--- src/rtl/alu_pkg.sv ---
// Shared definitions for the execute-stage ALU sequencer: ALU operation codes,
// RV32 major opcodes, and the issue FSM state type.
// MWAIT exists only when ALU_ISSUE_MUL_EN is defined (multiply support).
package alu_pkg;

  // ALU operation codes as understood by the execute-stage ALU
  localparam logic [3:0] ALU_NONE = 4'd0;
  localparam logic [3:0] ALU_MUL  = 4'd1;
  localparam logic [3:0] ALU_ADD  = 4'd2;
  localparam logic [3:0] ALU_SLLI = 4'd3;
  localparam logic [3:0] ALU_XOR  = 4'd4;
  localparam logic [3:0] ALU_BEQ  = 4'd5;
  localparam logic [3:0] ALU_SUB  = 4'd6;
  localparam logic [3:0] ALU_BGE  = 4'd7;

  // Major opcodes handled by this block
  localparam logic [6:0] OP_REG    = 7'b0110011;
  localparam logic [6:0] OP_IMM    = 7'b0010011;
  localparam logic [6:0] OP_LOAD   = 7'b0000011;
  localparam logic [6:0] OP_STORE  = 7'b0100011;
  localparam logic [6:0] OP_BRANCH = 7'b1100011;

  typedef enum logic [1:0] {
    IDLE  = 2'd0,
    EXEC  = 2'd1,
`ifdef ALU_ISSUE_MUL_EN
    MWAIT = 2'd3,
`endif
    HOLD  = 2'd2
  } state_t;

endpackage

--- src/rtl/alu_op_decode.sv ---
// Purpose: translate opcode/funct3/funct7/imm[11:0] into the ALU op code and
//          operand-B select, flagging branches and unsupported encodings.
// Latency: purely combinational. Backpressure: none (no state).
// Ports: opcode/funct3/funct7/imm_lo in; alu_control, use_imm, is_branch, illegal out.
// Config: ALU_ISSUE_MUL_EN enables decoding of the R-type multiply (funct7=0000001).
module alu_op_decode
  import alu_pkg::*;
(
  input  logic [6:0]  opcode,
  input  logic [2:0]  funct3,
  input  logic [6:0]  funct7,
  input  logic [11:0] imm_lo,
  output logic [3:0]  alu_control,
  output logic        use_imm,
  output logic        is_branch,
  output logic        illegal
);

  always_comb begin
    alu_control = ALU_NONE;
    use_imm     = 1'b0;
    is_branch   = 1'b0;
    illegal     = 1'b0;
    case (opcode)
      OP_REG: begin
        if (funct3 == 3'b000 && funct7 == 7'b0000000) begin
          alu_control = ALU_ADD;
        end else if (funct3 == 3'b000 && funct7 == 7'b0100000) begin
          alu_control = ALU_SUB;
`ifdef ALU_ISSUE_MUL_EN
        end else if (funct3 == 3'b000 && funct7 == 7'b0000001) begin
          alu_control = ALU_MUL;
`endif
        end else if (funct3 == 3'b100 && funct7 == 7'b0000000) begin
          alu_control = ALU_XOR;
        end else begin
          illegal = 1'b1;
        end
      end
      OP_IMM: begin
        use_imm = 1'b1;
        if (funct3 == 3'b000) begin
          alu_control = ALU_ADD;
        end else if (funct3 == 3'b001 && imm_lo == 12'd2) begin
          // the ALU shifter is hard-wired to a shift of 2; any other amount is unsupported
          alu_control = ALU_SLLI;
        end else begin
          illegal = 1'b1;
        end
      end
      OP_LOAD, OP_STORE: begin
        // address generation only
        alu_control = ALU_ADD;
        use_imm     = 1'b1;
      end
      OP_BRANCH: begin
        if (funct3 == 3'b000) begin
          alu_control = ALU_BEQ;
          is_branch   = 1'b1;
        end else if (funct3 == 3'b101) begin
          alu_control = ALU_BGE;
          is_branch   = 1'b1;
        end else begin
          illegal = 1'b1;
        end
      end
      default: illegal = 1'b1;
    endcase
  end

endmodule

--- src/rtl/alu_issue_ctrl.sv ---
// Purpose: issue one decoded instruction at a time to the execute ALU and hold its result.
// Latency: accept->out_valid 2 cycles (non-MUL), 2+MUL_STALL (MUL), 1 (illegal).
// Backpressure: in_ready only in IDLE or in HOLD with out_ready; result held until out_ready.
// Ports: in_* valid/ready instruction in; alu_a/alu_b/alu_control to the ALU, alu_result/alu_zero
//        back; out_* valid/ready result, branch decision and illegal flag.
// Config: define ALU_ISSUE_MUL_EN to decode multiply and hold it MUL_STALL extra cycles (MWAIT).
module alu_issue_ctrl
  import alu_pkg::*;
#(
  parameter logic [3:0] MUL_STALL = 4'd2
) (
  input  logic        clk,
  input  logic        rst_n,
  input  logic        in_valid,
  output logic        in_ready,
  input  logic [6:0]  in_opcode,
  input  logic [2:0]  in_funct3,
  input  logic [6:0]  in_funct7,
  input  logic [31:0] in_rs1_val,
  input  logic [31:0] in_rs2_val,
  input  logic [31:0] in_imm,
  output logic [31:0] alu_a,
  output logic [31:0] alu_b,
  output logic [3:0]  alu_control,
  input  logic [31:0] alu_result,
  input  logic        alu_zero,
  output logic        out_valid,
  input  logic        out_ready,
  output logic [31:0] out_result,
  output logic        out_branch_taken,
  output logic        out_illegal
);

  state_t     state_q, state_d;
  logic [3:0] dec_control;
  logic       dec_use_imm;
  logic       dec_is_branch;
  logic       dec_illegal;
  logic       is_branch_q;
  logic       accept;
  logic       capture;

  alu_op_decode u_decode (
    .opcode      (in_opcode),
    .funct3      (in_funct3),
    .funct7      (in_funct7),
    .imm_lo      (in_imm[11:0]),
    .alu_control (dec_control),
    .use_imm     (dec_use_imm),
    .is_branch   (dec_is_branch),
    .illegal     (dec_illegal)
  );

  // HOLD releases its result and takes the next instruction in the same cycle
  assign in_ready  = (state_q == IDLE) || ((state_q == HOLD) && out_ready);
  assign accept    = in_valid && in_ready;
  assign out_valid = (state_q == HOLD);

`ifdef ALU_ISSUE_MUL_EN
  logic [3:0] cnt_q;
  logic       cnt_load;

  always_ff @(posedge clk or negedge rst_n) begin
    if (!rst_n) begin
      cnt_q <= 4'd0;
    end else if (cnt_load) begin
      cnt_q <= MUL_STALL;
    end else if (state_q == MWAIT) begin
      cnt_q <= cnt_q - 4'd1;
    end
  end
`else
  logic [3:0] unused_mul_stall;
  assign unused_mul_stall = MUL_STALL;
`endif

  always_ff @(posedge clk or negedge rst_n) begin
    if (!rst_n) begin
      state_q <= IDLE;
    end else begin
      state_q <= state_d;
    end
  end

  always_comb begin
    state_d = state_q;
    capture = 1'b0;
`ifdef ALU_ISSUE_MUL_EN
    cnt_load = 1'b0;
`endif
    case (state_q)
      IDLE: begin
        if (in_valid) begin
          state_d = dec_illegal ? HOLD : EXEC;
        end
      end
      EXEC: begin
`ifdef ALU_ISSUE_MUL_EN
        if (alu_control == ALU_MUL && MUL_STALL != 4'd0) begin
          cnt_load = 1'b1;
          state_d  = MWAIT;
        end else
`endif
        begin
          capture = 1'b1;
          state_d = HOLD;
        end
      end
`ifdef ALU_ISSUE_MUL_EN
      MWAIT: begin
        // alu_* have been stable for MUL_STALL cycles once the counter hits 1
        if (cnt_q == 4'd1) begin
          capture = 1'b1;
          state_d = HOLD;
        end
      end
`endif
      HOLD: begin
        if (out_ready) begin
          if (in_valid) begin
            state_d = dec_illegal ? HOLD : EXEC;
          end else begin
            state_d = IDLE;
          end
        end
      end
      default: state_d = IDLE;
    endcase
  end

  // ALU operands only change on a legal accept, so they stay put through illegal results
  always_ff @(posedge clk or negedge rst_n) begin
    if (!rst_n) begin
      alu_a       <= 32'd0;
      alu_b       <= 32'd0;
      alu_control <= ALU_NONE;
      is_branch_q <= 1'b0;
    end else if (accept && !dec_illegal) begin
      alu_a       <= in_rs1_val;
      alu_b       <= dec_use_imm ? in_imm : in_rs2_val;
      alu_control <= dec_control;
      is_branch_q <= dec_is_branch;
    end
  end

  // accept (IDLE/HOLD) and capture (EXEC/MWAIT) never coincide
  always_ff @(posedge clk or negedge rst_n) begin
    if (!rst_n) begin
      out_result       <= 32'd0;
      out_branch_taken <= 1'b0;
      out_illegal      <= 1'b0;
    end else if (accept && dec_illegal) begin
      out_result       <= 32'd0;
      out_branch_taken <= 1'b0;
      out_illegal      <= 1'b1;
    end else if (capture) begin
      out_result       <= alu_result;
      out_branch_taken <= is_branch_q ? alu_zero : 1'b0;
      out_illegal      <= 1'b0;
    end
  end

endmodule

--- config.mk ---
export PLATFORM = asap7
export DESIGN_NAME = alu_issue_ctrl
export DESIGN_NICKNAME = d
export VERILOG_FILES = /design/src/rtl/alu_pkg.sv /design/src/rtl/alu_op_decode.sv /design/src/rtl/alu_issue_ctrl.sv
export SDC_FILE = /design/constraint.sdc
export NUM_CORES = 1
export LEC_CHECK = 0
export ABC_AREA = 0
export BUFFER_PORTS_ARGS = -buffer_cell BUFx2_ASAP7_75t_R
export CORE_UTILIZATION = 52
export CORNER = WC
export CTS_BUF_LIST = BUFx8_ASAP7_75t_R
export CTS_CLUSTER_DIAMETER = 5
export CTS_CLUSTER_SIZE = 40
export DETAILED_ROUTE_END_ITERATION = 10
export PLACE_DENSITY_LB_ADDON = 0.08
export SLEW_MARGIN = 20
export SYNTH_ARGS = -nofsm -noshare
export SYNTH_HDL_FRONTEND = slang
export SYNTH_SLANG_ARGS = --single-unit
--- constraint.sdc ---
# times in ps, capacitances in fF
create_clock -name clk -period 610 [get_ports clk]
set_input_delay 61 -clock clk [delete_from_list [all_inputs] [get_ports clk]]
set_output_delay 61 -clock clk [all_outputs]
set_load 1 [all_outputs]
==> flow_summary_export.csv <==
group,metric,value,unit
worst_setup_path,cpMaxStageDelayCell,"BUFx3",
logic_synthesis,synth_fa_ha_area_share,0,%
logic_synthesis,ys_seq_area_share,48.63,%
route,drt-vias-per-instance,6.622,
route,drc,0,
die,die_h,14.49,um
logic_synthesis,synth_comb_area_leader,"simple AND/OR/NAND/NOR gates",
logic_synthesis,synth.distinct_cells,30,
sta,min_period,496.8,ps
die,die_area,209.8,um^2
clock_network,cts.reportedPaths.clkPinSlew,26,ps
clock_network,clock_path_buffers,2,
worst_setup_path,r2r_cells,5,
die,start_util,53.72,%
worst_setup_path,timing.rr.end,"alu_a[3]",
grt,grt_max_degree,64,
grt,grt.busiest_layer,"M2",
flow_run,drv_cap,0,
grt,grt_use_m3,20.63,%
die,row_count,45,
placed_design,place_ws,37.20,ps
pwr,leakage,1080,nW
logic_synthesis,synth_ff_type,"DFFASRHQNx1",
pwr,max-vdd-ir-drop,1.346,mV
placed_design,portBuffers,252,
clock_network,clock-sinks,104,
sta,rsz0062_at_grt,"false",
sta,slew_viol_final,0,
sta,hold_slack,22.12,ps
final_layout,syn2layout_area_growth,28.69,%
clock_network,cts_tree,"done",
clock_network,cts_setup_buffers,0,
pwr,pwr-share-comb,26.6,%
route,via_count,6635,
sta,slew_headroom,23.06,%
final_layout,stdcell_count,1002,
pwr,clkPwrFrac,29.1,%
logic_synthesis,synth_compound_area_share,18.40,%
route,drt_iter0_drc,140,
worst_setup_path,reg2reg_from,"state_q[1]",
pwr,total_power,0.3581,mW
worst_setup_path,cp_num_cells,8,
grt,gr-total-overflow,0,
worst_setup_path,crit_fanout,40,
clock_network,cts_root_buf,"BUFx8",
worst_setup_path,crit_family,"simple AND/OR/NAND/NOR gates",
sta,period_share,81.45,%
pwr,swShare,31.26,%
logic_synthesis,yosys_warnings,1,
final_layout,antenna_cells,0,
logic_synthesis,yosysMostFrequentCell,"INVx1",
logic_synthesis,netlist_area,81.07,um^2
route,ant_nets,0,
sta,setup_viol,0,
pwr,p_seq_share,44.3,%
sta,worst_pin_slew,246.2,ps
worst_setup_path,end_kind,"flip-flop",
worst_setup_path,cp_cell_sequence,"BUFx2 > OR4x1 > OR5x1 > OA211x2 > AOI211x1 > BUFx3 > AND3x1 > AO21x1",
pwr,internal-power,0.2451,mW
grt,grt_use_m4,4.942,%
logic_synthesis,synthTopCellsByCount,"112 x INVx1, 104 x DFFASRHQNx1, 69 x AO21x1",
run_status,outcome,"completed",
final_layout,fin_util,69.13,%
worst_setup_path,slowest_delay,100,ps
pwr,powerDensity,3433,nW/um^2
grt,grt_pass1_wl,3053,um
sta,setup_ws,113.2,ps
placed_design,dp_hpwl,1495,um
worst_setup_path,crit_type,"primary input to flip-flop",
placed_design,place_congestion,0.5772,
clock_network,clk_latency,77,ps
logic_synthesis,ys_top_cells_by_area,"DFFASRHQNx1 49%, AO21x1 7.4%, NAND2x1 6.9%",
clock_network,cts_resized,0,
worst_setup_path,worst-path-buf-inv,2,
logic_synthesis,syn_avg_cell_area,0.1347,um^2
clock_network,numCtsBuffers,9,
final_layout,nets,1057,
final_layout,final_area,104.3,um^2
logic_synthesis,synth_top_cell_area_share,48.63,%
worst_setup_path,r2r_slack,131,ps
sta,hold_violations,0,
die,pin_count,254,
hold_path,hp-class,"primary input to flip-flop",
sta,fin_setup_tns,0,ps
logic_synthesis,synth-simple-area-share,18.79,%
logic_synthesis,async_flop_share,100.0,%
die,die_w,14.49,um
placed_design,dpl_cell_area,102.0,um^2
grt,m2_usage,24.63,%
logic_synthesis,synth-xor-area-share,0.3957,%
clock_network,postCtsHoldBufs,0,
worst_setup_path,crit_path_start_kind,"primary input",
route,drt-total-wl,1945,um
worst_setup_path,cp-startpoint,"in_imm[2]",
placed_design,dpl.cell_count,986,
logic_synthesis,synth_seq_cells,104,
worst_setup_path,crit_arrival,545,ps
worst_setup_path,cp-endpoint,"alu_a[23]",
worst_setup_path,cp.required,659,ps
route,wl_per_cell,1.941,um
logic_synthesis,netlist_instances,602,
logic_synthesis,synth_area_leader_cell,"DFFASRHQNx1",
sta,skew,3.729,ps
final_layout,drive_gt1_share,36.18,%
die,core,150.9,um^2
clock_network,htree_num_levels,3,
grt,grt_pass1_vias,6332,
grt,grt_use_total,11.26,%
final_layout,nFillCells,854,
route,dr.pass1.iters,4,
sta,max_freq,2.013,GHz
pwr,p_switching,0.1119,mW
-- routing by layer --
layer | wire length [um] | vias up | share of wire, %
M7 | 0 | - | 0
M4 | 276 | 142 | 14
M5 | 144 | 0 | 7.4
M6 | 0 | 0 | 0
M3 | 862 | 604 | 44
M2 | 663 | 3448 | 34
M1 | - | 2441 | -
-- worst min path at each step --
stage	startpoint	end	slack (ps)	cells after the start
5_1_grt	out_ready	state_q[1]	18	3
4_1_cts	out_ready	state_q[1]	19	3
6_report	out_ready	state_q[1]	22	3
2_1_floorplan	rst_n	alu_a[0]	33	0
3_5_place_dp	alu_b[5]	alu_b[5]	84	1
3_3_place_gp	out_illegal	out_illegal	83	1
-- kinds of logic after synthesis --
family	count (synthesis)
xor+xnor	2
other cells	2
simple gates	162
flops	104
compound gates	145
buf+inv	187
-- worst reg2reg max path, stage by stage, from the launching register on --
cell	delay [ps]
DFFASRHQNx1	99
OA21x2	46
AND2x2	76
BUFx3	123
AND3x1	83
AO21x1	25
-- sequential cells by signal, summed over array words and instances, names as in the netlist --
| register | count |
|---|---|
| is_branch_q | 1 |
| state_q | 2 |
| out_illegal | 1 |
| out_result | 32 |
| alu_control | 3 |
| alu_b | 32 |
| alu_a | 32 |
| out_branch_taken | 1 |
-- final cells by class --
type	instances	area, um^2	share of cell area (%)
Sequential cell	104	39.42	37.79
Multi-Input combinational cell	309	30.47	29.21
Timing Repair Buffer	266	19.99	19.16
Inverter	112	4.899	4.696
Tie cell	105	4.593	4.403
Tap cell	90	2.624	2.516
Clock buffer	11	1.925	1.845
Clock inverter	5	0.3937	0.3774
-- power groups by stage --
stage | clock network [mW] | logic, mW | registers, mW
finish | 0.104 | 0.0954 | 0.159
global route | 0.110 | 0.101 | 0.160
CTS | 0.105 | 0.0962 | 0.159
detailed placement | 0 | 0.0960 | 0.161
global placement | 0 | 0.0945 | 0.161
floorplan | 0 | 0.0516 | 0.160
-- cell usage in the layout, fill, tap and decap left out, types with 2 or more instances in the layout --
cell type,netlist,final
NAND2x1,64,64
BUFx3,30,2
XOR2x2,2,2
BUFx6f,2,5
NAND3x1,2,2
AND2x2,4,4
OA211x2,34,34
NOR2x1,5,5
INVx1,112,114
AO21x1,69,69
OAI21x1,2,2
TIEHIx1,1,104
INVx5,0,3
AND4x1,35,35
BUFx2,40,256
AND3x1,35,35
OR4x1,5,5
BUFx8,0,11
OR2x2,2,2
OR5x1,3,3
DFFASRHQNx1,104,104
OR3x1,3,3
AOI21x1,33,33
OA21x2,5,5
Power figures use the tool's default switching activity.
